===== src/rtl/exec_pkg.sv =====
// Shared encodings for the execute stage: instruction classes, ALU ops,
// branch conditions and the shift-sequencing FSM states.
package exec_pkg;

   localparam logic [2:0] CLS_ALU    = 3'd0;
   localparam logic [2:0] CLS_BRANCH = 3'd1;
   localparam logic [2:0] CLS_JUMP   = 3'd2;
   localparam logic [2:0] CLS_LOAD   = 3'd3;
   localparam logic [2:0] CLS_STORE  = 3'd4;

   localparam logic [3:0] ALU_ADD    = 4'd0;
   localparam logic [3:0] ALU_SUB    = 4'd1;
   localparam logic [3:0] ALU_SLL    = 4'd2;
   localparam logic [3:0] ALU_SLT    = 4'd3;
   localparam logic [3:0] ALU_SLTU   = 4'd4;
   localparam logic [3:0] ALU_XOR    = 4'd5;
   localparam logic [3:0] ALU_SRL    = 4'd6;
   localparam logic [3:0] ALU_SRA    = 4'd7;
   localparam logic [3:0] ALU_OR     = 4'd8;
   localparam logic [3:0] ALU_AND    = 4'd9;
   localparam logic [3:0] ALU_PASS_B = 4'd10;

   localparam logic [2:0] F3_BEQ  = 3'b000;
   localparam logic [2:0] F3_BNE  = 3'b001;
   localparam logic [2:0] F3_BLT  = 3'b100;
   localparam logic [2:0] F3_BGE  = 3'b101;
   localparam logic [2:0] F3_BLTU = 3'b110;
   localparam logic [2:0] F3_BGEU = 3'b111;

   typedef enum logic [1:0] {ST_IDLE, ST_SHIFT, ST_DONE} state_t;

   function automatic logic is_shift_op(input logic [3:0] op);
      return (op == ALU_SLL) || (op == ALU_SRL) || (op == ALU_SRA);
   endfunction

endpackage


===== src/rtl/exec_shifter.sv =====
// Iterative shifter: consumes up to SHIFT_STEP bits of shift amount per cycle
// after i_start; o_done rises once the remaining amount reaches zero.
module exec_shifter
   import exec_pkg::*;
#(
   parameter int XLEN       = 32,
   parameter int SHIFT_STEP = 4
) (
   input  logic                     clk,
   input  logic                     rst_n,
   input  logic                     i_start,
   input  logic [3:0]               i_op,
   input  logic [XLEN-1:0]          i_value,
   input  logic [$clog2(XLEN)-1:0]  i_shamt,
   output logic                     o_done,
   output logic [XLEN-1:0]          o_result
);

   localparam int SHW = $clog2(XLEN);
   localparam logic [SHW:0] STEP = (SHW+1)'(SHIFT_STEP);

   logic [SHW-1:0]  r_rem;
   logic [3:0]      r_op;
   logic [XLEN-1:0] r_val;
   logic [SHW-1:0]  w_step;
   logic [XLEN-1:0] w_next;

   always_comb begin
      w_step = r_rem;
      if ({1'b0, r_rem} > STEP) w_step = STEP[SHW-1:0];
      case (r_op)
         ALU_SLL: w_next = r_val << w_step;
         ALU_SRA: w_next = $signed(r_val) >>> w_step;
         default: w_next = r_val >> w_step;
      endcase
   end

   always_ff @(posedge clk or negedge rst_n) begin
      if (!rst_n) begin
         r_rem <= '0;
         r_op  <= ALU_ADD;
      end else if (i_start) begin
         r_rem <= i_shamt;
         r_op  <= i_op;
      end else begin
         r_rem <= r_rem - w_step;
      end
   end

   // working value is pure datapath; it is reloaded on every start
   always_ff @(posedge clk) begin
      if (i_start) r_val <= i_value;
      else         r_val <= w_next;
   end

   assign o_done   = (r_rem == '0);
   assign o_result = r_val;

endmodule


===== src/rtl/exec_unit_pipe.sv =====
// Execute stage: ALU, branch/jump resolution and load/store address generation
// feeding a one-entry output register with valid/ready backpressure.
module exec_unit_pipe
   import exec_pkg::*;
#(
   parameter int XLEN       = 32,
   parameter int PC_W       = 10,
   parameter int IMM_W      = 20,
   parameter int SHIFT_STEP = 4
) (
   input  logic              clk,
   input  logic              rst_n,
   input  logic              flush,
   input  logic              in_valid,
   output logic              in_ready,
   input  logic [2:0]        in_class,
   input  logic [3:0]        in_alu_op,
   input  logic [2:0]        in_funct3,
   input  logic [XLEN-1:0]   in_op0,
   input  logic [XLEN-1:0]   in_op1,
   input  logic [IMM_W-1:0]  in_imm,
   input  logic [PC_W-1:0]   in_pc,
   input  logic [4:0]        in_rd,
   output logic              out_valid,
   input  logic              out_ready,
   output logic [2:0]        out_class,
   output logic [2:0]        out_funct3,
   output logic [4:0]        out_rd,
   output logic [XLEN-1:0]   out_result,
   output logic              out_wb_en,
   output logic [XLEN-1:0]   out_mem_addr,
   output logic [XLEN-1:0]   out_store_data,
   output logic              redirect_valid,
   output logic [PC_W-1:0]   redirect_pc
);

   localparam int SHW = $clog2(XLEN);

   state_t          r_state, w_state_nxt;
   logic            w_out_free, w_accept, w_is_shift, w_sh_start;
   logic            w_nsh_load, w_sh_load, w_sh_done, w_taken, w_wb_en;
   logic [SHW-1:0]  w_shamt;
   logic [XLEN-1:0] w_alu, w_result, w_addr, w_sh_result;
   logic [PC_W-1:0] w_target, w_link;
   logic [4:0]      r_pend_rd;
   logic [2:0]      r_pend_f3;
   logic            r_pend_wb;
   logic [XLEN-1:0] r_pend_addr, r_pend_sdata;

   assign w_shamt    = in_op1[SHW-1:0];
   assign w_out_free = !out_valid || out_ready;
   assign in_ready   = rst_n && !flush && (r_state == ST_IDLE) && w_out_free;
   assign w_accept   = in_valid && in_ready;
   assign w_is_shift = (in_class == CLS_ALU) && is_shift_op(in_alu_op) && (w_shamt != '0);
   assign w_sh_start = w_accept && w_is_shift;
   assign w_nsh_load = w_accept && !w_is_shift;
   assign w_sh_load  = !flush && w_out_free &&
                       (((r_state == ST_SHIFT) && w_sh_done) || (r_state == ST_DONE));

   // shifts with a zero amount reach this path and simply pass op0 through
   always_comb begin
      w_alu = '0;
      case (in_alu_op)
         ALU_ADD:    w_alu = in_op0 + in_op1;
         ALU_SUB:    w_alu = in_op0 - in_op1;
         ALU_SLL,
         ALU_SRL,
         ALU_SRA:    w_alu = in_op0;
         ALU_SLT:    w_alu = {{(XLEN-1){1'b0}}, $signed(in_op0) < $signed(in_op1)};
         ALU_SLTU:   w_alu = {{(XLEN-1){1'b0}}, in_op0 < in_op1};
         ALU_XOR:    w_alu = in_op0 ^ in_op1;
         ALU_OR:     w_alu = in_op0 | in_op1;
         ALU_AND:    w_alu = in_op0 & in_op1;
         ALU_PASS_B: w_alu = in_op1;
         default:    w_alu = '0;
      endcase
   end

   always_comb begin
      w_taken = 1'b0;
      case (in_funct3)
         F3_BEQ:  w_taken = (in_op0 == in_op1);
         F3_BNE:  w_taken = (in_op0 != in_op1);
         F3_BLT:  w_taken = ($signed(in_op0) < $signed(in_op1));
         F3_BGE:  w_taken = ($signed(in_op0) >= $signed(in_op1));
         F3_BLTU: w_taken = (in_op0 < in_op1);
         F3_BGEU: w_taken = (in_op0 >= in_op1);
         default: w_taken = 1'b0;
      endcase
      if (in_class == CLS_JUMP)        w_taken = 1'b1;
      else if (in_class != CLS_BRANCH) w_taken = 1'b0;
   end

   assign w_target = in_pc + in_imm[PC_W-1:0];
   assign w_link   = in_pc + PC_W'(1);
   assign w_addr   = in_op0 + {{(XLEN-12){in_imm[11]}}, in_imm[11:0]};
   assign w_wb_en  = ((in_class == CLS_ALU) || (in_class == CLS_JUMP) ||
                      (in_class == CLS_LOAD)) && (in_rd != 5'd0);
   assign w_result = (in_class == CLS_ALU)  ? w_alu :
                     (in_class == CLS_JUMP) ? {{(XLEN-PC_W){1'b0}}, w_link} : '0;

   exec_shifter #(.XLEN(XLEN), .SHIFT_STEP(SHIFT_STEP)) u_shifter (
      .clk      (clk),
      .rst_n    (rst_n),
      .i_start  (w_sh_start),
      .i_op     (in_alu_op),
      .i_value  (in_op0),
      .i_shamt  (w_shamt),
      .o_done   (w_sh_done),
      .o_result (w_sh_result)
   );

   always_comb begin
      w_state_nxt = r_state;
      case (r_state)
         ST_IDLE:  if (w_sh_start) w_state_nxt = ST_SHIFT;
         ST_SHIFT: if (flush) w_state_nxt = ST_IDLE;
                   else if (w_sh_done) w_state_nxt = w_out_free ? ST_IDLE : ST_DONE;
         ST_DONE:  if (flush || w_out_free) w_state_nxt = ST_IDLE;
         default:  w_state_nxt = ST_IDLE;
      endcase
   end

   always_ff @(posedge clk or negedge rst_n) begin
      if (!rst_n) r_state <= ST_IDLE;
      else        r_state <= w_state_nxt;
   end

   // side fields of a shift instruction wait here while the shifter runs
   always_ff @(posedge clk) begin
      if (w_sh_start) begin
         r_pend_rd    <= in_rd;
         r_pend_f3    <= in_funct3;
         r_pend_wb    <= w_wb_en;
         r_pend_addr  <= w_addr;
         r_pend_sdata <= in_op1;
      end
   end

   always_ff @(posedge clk or negedge rst_n) begin
      if (!rst_n) begin
         out_valid      <= 1'b0;
         out_class      <= '0;
         out_funct3     <= '0;
         out_rd         <= '0;
         out_result     <= '0;
         out_wb_en      <= 1'b0;
         out_mem_addr   <= '0;
         out_store_data <= '0;
         redirect_valid <= 1'b0;
         redirect_pc    <= '0;
      end else if (flush) begin
         out_valid      <= 1'b0;
         redirect_valid <= 1'b0;
      end else if (w_nsh_load) begin
         out_valid      <= 1'b1;
         out_class      <= in_class;
         out_funct3     <= in_funct3;
         out_rd         <= in_rd;
         out_result     <= w_result;
         out_wb_en      <= w_wb_en;
         out_mem_addr   <= w_addr;
         out_store_data <= in_op1;
         redirect_valid <= w_taken;
         redirect_pc    <= w_target;
      end else if (w_sh_load) begin
         out_valid      <= 1'b1;
         out_class      <= CLS_ALU;
         out_funct3     <= r_pend_f3;
         out_rd         <= r_pend_rd;
         out_result     <= w_sh_result;
         out_wb_en      <= r_pend_wb;
         out_mem_addr   <= r_pend_addr;
         out_store_data <= r_pend_sdata;
         redirect_valid <= 1'b0;
      end else begin
         redirect_valid <= 1'b0;
         if (out_ready) out_valid <= 1'b0;
      end
   end

endmodule


===== config.mk =====
export PLATFORM = asap7
export DESIGN_NAME = exec_unit_pipe
export DESIGN_NICKNAME = d
export VERILOG_FILES = /design/src/rtl/exec_pkg.sv /design/src/rtl/exec_shifter.sv /design/src/rtl/exec_unit_pipe.sv
export SDC_FILE = /design/constraint.sdc
export NUM_CORES = 1
export LEC_CHECK = 0
export BUFFER_PORTS_ARGS = -buffer_cell BUFx2_ASAP7_75t_R
export CORE_MARGIN = 2.5
export CORE_UTILIZATION = 61
export CORNER = TC
export CTS_CLUSTER_DIAMETER = 20
export CTS_CLUSTER_SIZE = 25
export DETAILED_ROUTE_END_ITERATION = 6
export PLACE_DENSITY = 0.85
export SETUP_SLACK_MARGIN = 50.0
export SLEW_MARGIN = 20
export SYNTH_ARGS = -nofsm -noshare
export SYNTH_HDL_FRONTEND = slang
export SYNTH_SLANG_ARGS = --single-unit

===== constraint.sdc =====
# times in ps, capacitances in fF
create_clock -name clk -period 600 [get_ports clk]
set_input_delay 60 -clock clk [delete_from_list [all_inputs] [get_ports clk]]
set_output_delay 60 -clock clk [all_outputs]
set_load 0.5 [all_outputs]

==> impl_metrics.env, run 1 <==
export IMPL_status="finished, final reports clean"
export IMPL_worst_path_most_repeated_cell="NAND2x1"
export IMPL_finalHoldViolCount=0
export IMPL_crit_path_max_incr_delay_ps=78
export IMPL_seqCellArea_sq_um=80.28
export IMPL_syn_area_sq_um=320.2
export IMPL_firstDrtPassIters=5
export IMPL_multi_input_area_sq_um=207.9
export IMPL_io_pins=235
export IMPL_drive_gt1_share_pct=34.12
export IMPL_dieArea_sq_um=779.0
export IMPL_die_h_um=27.91
export IMPL_ys_top_cells_by_area="DFFASRHQNx1 16%, DFFHQNx1 9.6%, AO21x1 8.4%"
export IMPL_crit_path_end_kind="flip-flop"
export IMPL_cp_slowest_cell="OR3x1"
export IMPL_rsz0062_at_grt="false"
export IMPL_grt_usage_pct=13.79
export IMPL_finalSetupViolations=0
export IMPL_vias=28000
export IMPL_drtIter0Drc=936
export IMPL_crit_chain="AND3x1, NAND2x1, OR4x1, OA21x2, OR3x1, BUFx10, NAND2x1, OA211x2, AO21x1"
export IMPL_nFillCells=2659
export IMPL_design_core_area_sq_um=518.1
export IMPL_clock_latency_ps=83
export IMPL_postCtsSetupBuffers=0
export IMPL_report_final_slew_viol_count=0
export IMPL_totalWireLength_um=9365
export IMPL_final_nets=2992
export IMPL_num_antenna_cells=0
export IMPL_fin_crit_sh_pct=88.37
export IMPL_worstMarginPinSlew_ps=258.7
export IMPL_cts_buffers=13
export IMPL_criticalPathCategory="reg2reg"
export IMPL_drc=0
export IMPL_area_growth_syn_to_layout_pct=5.364
export IMPL_dieWidth_um=27.91
export IMPL_grt_start_max_net_pins=103
export IMPL_slew_limit_headroom_pct=19.16
export IMPL_clockBufferDepth=3
export IMPL_synthesis_instances=2707
export IMPL_grt_pass1_vias=23970
export IMPL_worstPathArrival_ps=593
export IMPL_synth_area_leader_cell="DFFASRHQNx1"
export IMPL_postLayoutCoreUtil_pct=65.12
export IMPL_ant_nets=0
export IMPL_grt_ovfl_total=0
export IMPL_cts_sink_count=236
export IMPL_htreeDepth=1
export IMPL_setup_tns_ps=0
export IMPL_cts_clk_slew_worst_paths_ps=20
export IMPL_place_port_buffers=226
export IMPL_final_cell_mix="309 x AO21x1, 300 x INVx1, 236 x BUFx2"
export IMPL_worstPathMaxFanout=83
export IMPL_dp_slack_ps=93.91
export IMPL_cellLeakagePower_nw=260.7
export IMPL_cts_root_buf="BUFx8"
export IMPL_yosys_warnings=1
export IMPL_cts_tree="done"
export IMPL_mostFrequentLayoutCell="AO21x1"
export IMPL_ys_ff_latch=236
export IMPL_cp_data_required_time_ps=662
export IMPL_max_cap_viol_count=0
export IMPL_seq_area_frac_synth_pct=25.07
export IMPL_rows=84
export IMPL_avgSynthCellArea_sq_um=0.1183
export IMPL_fin_ws_ps=69.80
export IMPL_avgViaCountPerCell=9.202
export IMPL_hpwl_um=6972
export IMPL_initial_core_util_pct=61.80
export IMPL_critPathLaunchType="flip-flop"
export IMPL_ys_types=46
export IMPL_ir_drop_mv=2.721
export IMPL_power_per_cell_area_mw_per_mm2=5218
export IMPL_wl_per_cell_um=3.078
export IMPL_maxClockFrequency_mhz=1886
export IMPL_finalWeightedCongestion=0.6646
export IMPL_finalCriticalPeriod_ps=530.2
export IMPL_synth_top_area_share_pct=15.51
export IMPL_grt_pass1_wl_um=13700
export IMPL_hp_class="in2reg"
export IMPL_fin_skew_ps=7.365
[through the flow]
stage	hold slack, ps	area (sq um)	power, mW	std cells
floorplan	38.84	325.9	1.297	2837
global route	1.168	337.4	1.804	3043
detailed placement	57.69	332.6	1.453	3018
global placement	55.83	332.6	1.442	3018
CTS	1.281	337.4	1.748	3043
finish	3.501	337.4	1.760	3043
[repair_timing]
action	CTS	global route
hold buffers	7	0
gates resized for setup	0	0
endpoints found under the hold margin	16	0
[final timing paths]
check | start | endpoint | slack, ps | cells after the start
worst max-delay path | u_shifter.r_rem[2]$_DFF_PN0_ | out_store_data[15]$_DFFE_PN0P_ | 70 | 9
worst min-delay path | in_class[2] | out_class[2]$_DFFE_PN0P_ | 4 | 2
worst max register to register | u_shifter.r_rem[2]$_DFF_PN0_ | out_store_data[15]$_DFFE_PN0P_ | 70 | 9
worst min register to register | r_pend_addr[1]$_DFFE_PP_ | r_pend_addr[1]$_DFFE_PP_ | 59 | 1
max in group asynchronous | rst_n | out_store_data[2]$_DFFE_PN0P_ | 490 | 3
min in group asynchronous | rst_n | out_mem_addr[15]$_DFFE_PN0P_ | 22 | 3
[power by group]
| part | switching [mW] | leakage, nW | total, mW | internal (mW) |
|---|---|---|---|---|
| combinational | 0.385 | 209 | 0.817 | 0.431 |
| clock | 0.163 | 6.39 | 0.304 | 0.141 |
| sequential | 0.0934 | 44.8 | 0.639 | 0.546 |
[critical path, delay by kind of cell (launching register included)]
family	cells	cell delay, ps
buffers and inverters	1	66
AO/OA/AOI/OAI	3	73
AND/OR/NAND/NOR	5	232
flip-flops	1	68
[kinds of logic after synthesis]
family	after synthesis	synth area share (%)
adders and majority gates	74	3.169
xor gates and xnor gates	133	6.685
DFF	236	25.07
other	1	0.01366
and+or+nand+nor	767	21.63
buffers and inverters	554	9.973
AOI/OAI and AO/OA	942	33.46
[Yosys cell counts (all sizes together)]
cell and number:
AND2 141, AO32 65, INV 302, DFFHQN 105, XNOR2 96, NAND3 4
AO221 80, AOI211 10, OAI22 14, OA222 4, AOI221 7, AOI22 15
OA21 129, OA211 120, NOR2 118, AO31 8, OR3 68, AOI21 57
AO21 309, NOR3 4, DFFASRHQN 131, OA22 9, FA 6, OR5 7
OR2 56, AND4 28, TIEHI 1, AO222 21, NAND2 172, XOR2 37
AND5 5, AND3 113, BUF 252, AO211 1, OA31 4, AO22 41
OR4 51, OAI21 48, MAJ 68
[state kept, by name, indices dropped and copies added (netlist names)]
signal	count
r_pend_f3	3
out_mem_addr	32
r_pend_wb	1
out_rd	5
out_class	3
r_pend_rd	5
out_funct3	3
out_wb_en	1
redirect_pc	10
out_store_data	32
r_pend_addr	32
u_shifter.o_result	32
out_valid	1
r_state	2
out_result	32
u_shifter.r_rem	5
redirect_valid	1
u_shifter.r_op	4
r_pend_sdata	32
[final cells by class]
class,count,share of cell area (%)
sequential,236,23.80
multi-input combinational,1916,61.63
clock buffer,17,1.193
timing repair buffer,272,6.245
tap,168,1.452
clock inverter,1,0.05618
tie,131,1.699
inverter,302,3.924
[per-layer routing]
| layer | vias to the layer above | wire length [um] | GRT usage, % |
|---|---|---|---|
| M1 | 9742 | - | - |
| M3 | 3141 | 4414 | 27.84 |
| M2 | 14710 | 2589 | 29.30 |
| M7 | - | 2 | 0 |
| M5 | 15 | 532 | 4.220 |
| M6 | 2 | 12 | 0 |
| M4 | 392 | 1814 | 5.818 |
Note: power is estimated with default switching activity, not from simulation.
==> run 2, diff against run 1 <==
--- a/config.mk
+++ b/config.mk
@@ -7,12 +7,12 @@
 export LEC_CHECK = 0
 export BUFFER_PORTS_ARGS = -buffer_cell BUFx2_ASAP7_75t_R
 export CORE_MARGIN = 2.5
-export CORE_UTILIZATION = 61
+export CORE_UTILIZATION = 50
 export CORNER = TC
 export CTS_CLUSTER_DIAMETER = 20
 export CTS_CLUSTER_SIZE = 25
 export DETAILED_ROUTE_END_ITERATION = 6
-export PLACE_DENSITY = 0.85
+export PLACE_DENSITY = 0.73
 export SETUP_SLACK_MARGIN = 50.0
 export SLEW_MARGIN = 20
 export SYNTH_ARGS = -nofsm -noshare
==> run 2 against run 1 <==
Cell count rose by 2.6%. Fmax rose by 0.16%. Wire length rose by 4.8%. Non-clock buffer count rose by 12. Critical endpoint is now out_store_data[17]$_DFFE_PN0P_. First-iteration DRC count fell by 6.0%. Sequential power barely moved. Clock-buffer cell count rose by 2.
==> impl_metrics.env, run 2 (synthesis results as in run 1) <==
export IMPL_crit_buf_inv=1
export IMPL_worstPathArrival_ps=596
export IMPL_worst_path_most_repeated_cell="NAND2x1"
export IMPL_drive_gt1_share_pct=34.49
export IMPL_cts_root_buf="BUFx8"
export IMPL_htreeDepth=1
export IMPL_setup_tns_ps=0
export IMPL_area_growth_syn_to_layout_pct=6.352
export IMPL_worstPathMaxFanout=60
export IMPL_critPathLaunchType="flip-flop"
export IMPL_grtUsagem4_pct=4.374
export IMPL_status="finished, final reports clean"
export IMPL_dieWidth_um=30.31
export IMPL_maxClockFrequency_mhz=1889
export IMPL_grt_pass1_vias=23980
export IMPL_report_final_slew_viol_count=0
export IMPL_mostFrequentLayoutCell="AO21x1"
export IMPL_drtIter0Drc=880
export IMPL_design_core_area_sq_um=626.4
export IMPL_cp_top_family="simple AND/OR/NAND/NOR gates"
export IMPL_grt_busiest_layer="M2"
export IMPL_combPwrFrac_pct=46.3
export IMPL_slew_limit_headroom_pct=20.89
export IMPL_p_sw_share_pct=36.58
export IMPL_grt_ovfl_total=0
export IMPL_num_antenna_cells=0
export IMPL_grt_usage_pct=12.09
export IMPL_totalWireLength_um=9814
export IMPL_clock_latency_ps=87
export IMPL_finalWeightedCongestion=0.6329
export IMPL_die_h_um=30.31
export IMPL_crit_path_start="u_shifter.r_rem[2]$_DFF_PN0_"
export IMPL_rows=92
export IMPL_cp_data_required_time_ps=667
export IMPL_finalSetupViolations=0
export IMPL_wl_m3_um=4574
export IMPL_grt_pass1_wl_um=14240
export IMPL_cts_clk_slew_worst_paths_ps=18
export IMPL_grt_start_max_net_pins=103
export IMPL_cts_sink_count=236
export IMPL_final_cell_mix="309 x AO21x1, 300 x INVx1, 245 x BUFx2"
export IMPL_cts_resized=0
export IMPL_final_area_sq_um=340.5
export IMPL_drt_m2_wl_um=3138
export IMPL_nFillCells=3307
export IMPL_ir_drop_mv=2.247
export IMPL_postCtsSetupBuffers=0
export IMPL_clockBufferDepth=3
export IMPL_finalCriticalPeriod_ps=529.4
export IMPL_place_port_buffers=226
export IMPL_grtUsagem2_pct=26.94
export IMPL_p_total_mw=1.773
export IMPL_p_int_mw=1.124
export IMPL_ant_nets=0
export IMPL_crit_path_max_incr_delay_ps=78
export IMPL_drc=0
export IMPL_grt_use_m3_pct=23.90
export IMPL_crit_chain="AND3x1, NAND2x1, OR4x1, OA21x2, OR3x1, BUFx6f, NAND2x1, OA211x2, AO21x1"
export IMPL_min_delay_start="in_op1[28]"
export IMPL_place_area_sq_um=334.7
export IMPL_fin_crit_sh_pct=88.23
export IMPL_finalHoldViolCount=0
export IMPL_crit_path_end_kind="flip-flop"
export IMPL_dp_slack_ps=79.96
export IMPL_fin_skew_ps=9.088
export IMPL_final_nets=3004
export IMPL_cellLeakagePower_nw=262.7
export IMPL_fin_ws_ps=70.64
export IMPL_initial_core_util_pct=51.11
export IMPL_regToRegStartpoint="u_shifter.r_rem[2]$_DFF_PN0_"
export IMPL_wl_m4_um=1587
export IMPL_criticalPathCategory="reg2reg"
export IMPL_vias=27950
export IMPL_firstDrtPassIters=6
export IMPL_dieArea_sq_um=918.4
export IMPL_io_pins=235
export IMPL_cts_buffers=13
export IMPL_rsz0062_at_grt="false"
export IMPL_max_cap_viol_count=0
export IMPL_worstMarginPinSlew_ps=253.2
export IMPL_hpwl_um=7324
export IMPL_p_switching_mw=0.6485
export IMPL_clockPowerShare_pct=17.6
export IMPL_hp_class="in2reg"
export IMPL_p_seq_share_pct=36.1
export IMPL_power_per_cell_area_mw_per_mm2=5206
export IMPL_wl_per_cell_um=3.143
export IMPL_avgViaCountPerCell=8.953
export IMPL_cts_tree="done"
export IMPL_cp_slowest_cell="OR3x1"
[run 2: repair_timing]
action                                  in CTS  in global routing
hold buffers                                14                  0
hold endpoints to repair                    21                  0
endpoints found under the setup margin       0                  0
[run 2: worst paths after layout]
path                       slack [ps]  depth (start not counted)                             end
setup / recovery                   71                          9  out_store_data[17]$_DFFE_PN0P_
hold / removal                      9                          2      r_pend_sdata[28]$_DFFE_PP_
setup reg to reg                   71                          9  out_store_data[17]$_DFFE_PN0P_
hold reg to reg                    56                          1        r_pend_addr[1]$_DFFE_PP_
max in group asynchronous         495                          3  out_store_data[31]$_DFFE_PN0P_
min in group asynchronous          23                          3  out_store_data[25]$_DFFE_PN0P_
[run 2: stage by stage]
| step | util (%) | hold slack (ps) | instances |
|---|---|---|---|
| 6_report | 54.36 | 8.693 | 3122 |
| 5_1_grt | 54.36 | 3.225 | 3122 |
| 4_1_cts | 54.31 | 4.929 | 3120 |
| 3_5_place_dp | 53.43 | 56.63 | 3084 |
| 3_3_place_gp | 53.43 | 55.78 | 3084 |
| 2_1_floorplan | - | 38.84 | 2837 |
[run 2: layout make-up]
| type | count | area, sq um | share of cell area, % |
|---|---|---|---|
| clock inverter | 3 | 0.3645 | 0.1070 |
| inverter | 302 | 13.24 | 3.888 |
| tap | 231 | 6.736 | 1.978 |
| sequential | 236 | 80.28 | 23.58 |
| timing repair buffer | 284 | 22.07 | 6.483 |
| multi-input combinational | 1916 | 207.9 | 61.06 |
| tie | 131 | 5.730 | 1.683 |
| clock buffer | 19 | 4.170 | 1.225 |
[run 2: power by group through the flow]
stage	clock, mW	sequential (mW)	combinational, mW
CTS	0.312	0.638	0.813
global route	0.325	0.644	0.853
finish	0.312	0.640	0.820
detailed placement	0	0.651	0.807
floorplan	0	0.622	0.675
global placement	0	0.650	0.800
[run 2: routing by layer]
| metal | share of wire (%) | vias to the layer above |
|---|---|---|
| M1 | - | 9771 |
| M2 | 32 | 15080 |
| M3 | 47 | 2760 |
| M4 | 16 | 335 |
| M5 | 5.2 | 7 |
| M6 | 0.031 | 0 |
| M7 | 0 | - |
==> run 3, diff against run 2 <==
--- a/config.mk
+++ b/config.mk
@@ -6,14 +6,16 @@
 export NUM_CORES = 1
 export LEC_CHECK = 0
 export BUFFER_PORTS_ARGS = -buffer_cell BUFx2_ASAP7_75t_R
+export CAP_MARGIN = 0
+export CELL_PAD_IN_SITES_DETAIL_PLACEMENT = 1
+export CELL_PAD_IN_SITES_GLOBAL_PLACEMENT = 1
 export CORE_MARGIN = 2.5
-export CORE_UTILIZATION = 50
+export CORE_UTILIZATION = 48
 export CORNER = TC
 export CTS_CLUSTER_DIAMETER = 20
 export CTS_CLUSTER_SIZE = 25
 export DETAILED_ROUTE_END_ITERATION = 6
-export PLACE_DENSITY = 0.73
-export SETUP_SLACK_MARGIN = 50.0
+export PLACE_DENSITY = 0.86
 export SLEW_MARGIN = 20
 export SYNTH_ARGS = -nofsm -noshare
 export SYNTH_HDL_FRONTEND = slang
==> run 3 against run 2 <==
Wire length is 6.8% higher. Total power is 0.30% higher. Cell count is 0.13% higher. Clock power hardly changed. Clock-buffer cell count is 1 higher. Critical path type unchanged. Largest power group unchanged.
==> impl_metrics.env, run 3 (synthesis results as in run 1) <==
export IMPL_status="finished, final reports clean"
export IMPL_drive_gt1_share_pct=34.46
export IMPL_htreeDepth=1
export IMPL_worstPathArrival_ps=549
export IMPL_cp_data_required_time_ps=663
export IMPL_placedCellCount=3093
export IMPL_fin_crit_sh_pct=81.03
export IMPL_rsz0062_at_grt="false"
export IMPL_dp_slack_ps=80.66
export IMPL_rows=94
export IMPL_crit_buf_inv=0
export IMPL_report_final_slew_viol_count=0
export IMPL_worstMarginPinSlew_ps=233.0
export IMPL_grt_ovfl_total=0
export IMPL_mostFrequentLayoutCell="AO21x1"
export IMPL_hpwl_um=7885
export IMPL_worst_path_most_repeated_cell="OA21x2"
export IMPL_firstDrtPassIters=4
export IMPL_cts_tree="done"
export IMPL_finalHoldViolCount=0
export IMPL_postLayoutCoreUtil_pct=52.15
export IMPL_fin_ws_ps=113.8
export IMPL_cts_root_buf="BUFx8"
export IMPL_finalCriticalPeriod_ps=486.2
export IMPL_criticalPathCategory="reg2reg"
export IMPL_ant_nets=0
export IMPL_hp_class="in2async"
export IMPL_clock_latency_ps=83
export IMPL_dieArea_sq_um=950.3
export IMPL_final_cell_mix="309 x AO21x1, 300 x INVx1, 242 x BUFx2"
export IMPL_grt_pass1_vias=24970
export IMPL_max_cap_viol_count=0
export IMPL_critPathLaunchType="flip-flop"
export IMPL_place_port_buffers=226
export IMPL_crit_path_end_kind="flip-flop"
export IMPL_clockBufferDepth=3
export IMPL_final_area_sq_um=340.9
export IMPL_final_instance_count_excl_fill=3126
export IMPL_finalWeightedCongestion=0.6374
export IMPL_design_core_area_sq_um=653.7
export IMPL_cp_top_family="simple AND/OR/NAND/NOR gates"
export IMPL_cts_sink_count=236
export IMPL_drc=0
export IMPL_power_per_cell_area_mw_per_mm2=5216
export IMPL_die_h_um=30.83
export IMPL_maxClockFrequency_mhz=2057
export IMPL_finalSetupViolations=0
export IMPL_crit_path_max_incr_delay_ps=100
export IMPL_crit_chain="AND3x1, NAND2x1, OR4x1, OA21x2, OR3x1, AND2x2, AO221x1, OA21x2"
export IMPL_grt_usage_pct=12.44
export IMPL_slew_limit_headroom_pct=27.17
export IMPL_io_pins=235
export IMPL_vias=27980
export IMPL_place_area_sq_um=335.5
export IMPL_wl_per_cell_um=3.354
export IMPL_grt_pass1_wl_um=15160
export IMPL_setup_tns_ps=0
export IMPL_num_antenna_cells=0
export IMPL_avgViaCountPerCell=8.949
export IMPL_grt_start_max_net_pins=111
export IMPL_dieWidth_um=30.83
export IMPL_drtIter0Drc=934
export IMPL_area_growth_syn_to_layout_pct=6.475
export IMPL_ir_drop_mv=2.072
export IMPL_postCtsSetupBuffers=0
export IMPL_cts_clk_slew_worst_paths_ps=19
export IMPL_totalWireLength_um=10490
export IMPL_fin_skew_ps=7.154
export IMPL_initial_core_util_pct=48.98
export IMPL_cp_slowest_cell="AND2x2"
export IMPL_final_nets=3004
export IMPL_cts_buffers=13
export IMPL_cellLeakagePower_nw=264.2
export IMPL_worstPathMaxFanout=29
-- run 3: cell count changes in the layout (fill, tap and decap cells not counted) --
cell	previous run	this run
INVx11	0	1
INVx3	1	0
BUFx10	1	2
INVx8	2	0
BUFx6f	10	13
BUFx2	245	242
-- run 3: per-stage QoR --
stage / hold WS [ps] / power, mW
floorplan: 38.84 / 1.297
global placement: 55.90 / 1.451
detailed placement: 58.15 / 1.466
CTS: 0.4747 / 1.769
global route: 1.406 / 1.826
finish: 5.096 / 1.778
-- run 3: path summary, 6_finish.rpt --
path / start / endpoint / slack (ps) / depth (start not counted)
min in group clk: in_class[0] / out_class[0]$_DFFE_PN0P_ / 5 / 2
min: rst_n / out_store_data[15]$_DFFE_PN0P_ / 5 / 2
max: u_shifter.r_rem[2]$_DFF_PN0_ / out_result[1]$_DFFE_PN0P_ / 114 / 8
max reg2reg: u_shifter.r_rem[2]$_DFF_PN0_ / out_result[1]$_DFFE_PN0P_ / 114 / 8
min reg2reg: r_pend_addr[1]$_DFFE_PP_ / r_pend_addr[1]$_DFFE_PP_ / 58 / 1
max in group asynchronous: rst_n / out_store_data[26]$_DFFE_PN0P_ / 409 / 4
-- run 3: layout make-up --
class	count	area [sq um]
Sequential cell	236	80.28
Timing Repair Buffer	284	22.42
Tie cell	131	5.730
Fill cell	4742	312.8
Multi-Input combinational cell	1916	207.9
Tap cell	236	6.882
Inverter	302	13.24
Clock inverter	1	0.1895
Clock buffer	20	4.243
-- run 3: what timing repair did --
item | 4_1_cts | 5_1_grt
gates resized for setup | 0 | 0
hold buffers | 10 | 0
hold endpoints to repair | 27 | 0
-- run 3: report_power, final --
group,switching (mW),internal [mW]
Sequential,0.0975,0.546
Combinational,0.392,0.432
Clock,0.165,0.146
-- run 3: metal layers --
metal,global-route usage [%],vias to the layer above,routed length [um]
M7,0,-,0
M5,3.793,6,539
M3,25.35,2535,5015
M1,-,9769,-
M4,4.561,348,1655
M6,0,2,1
M2,26.83,15320,3274
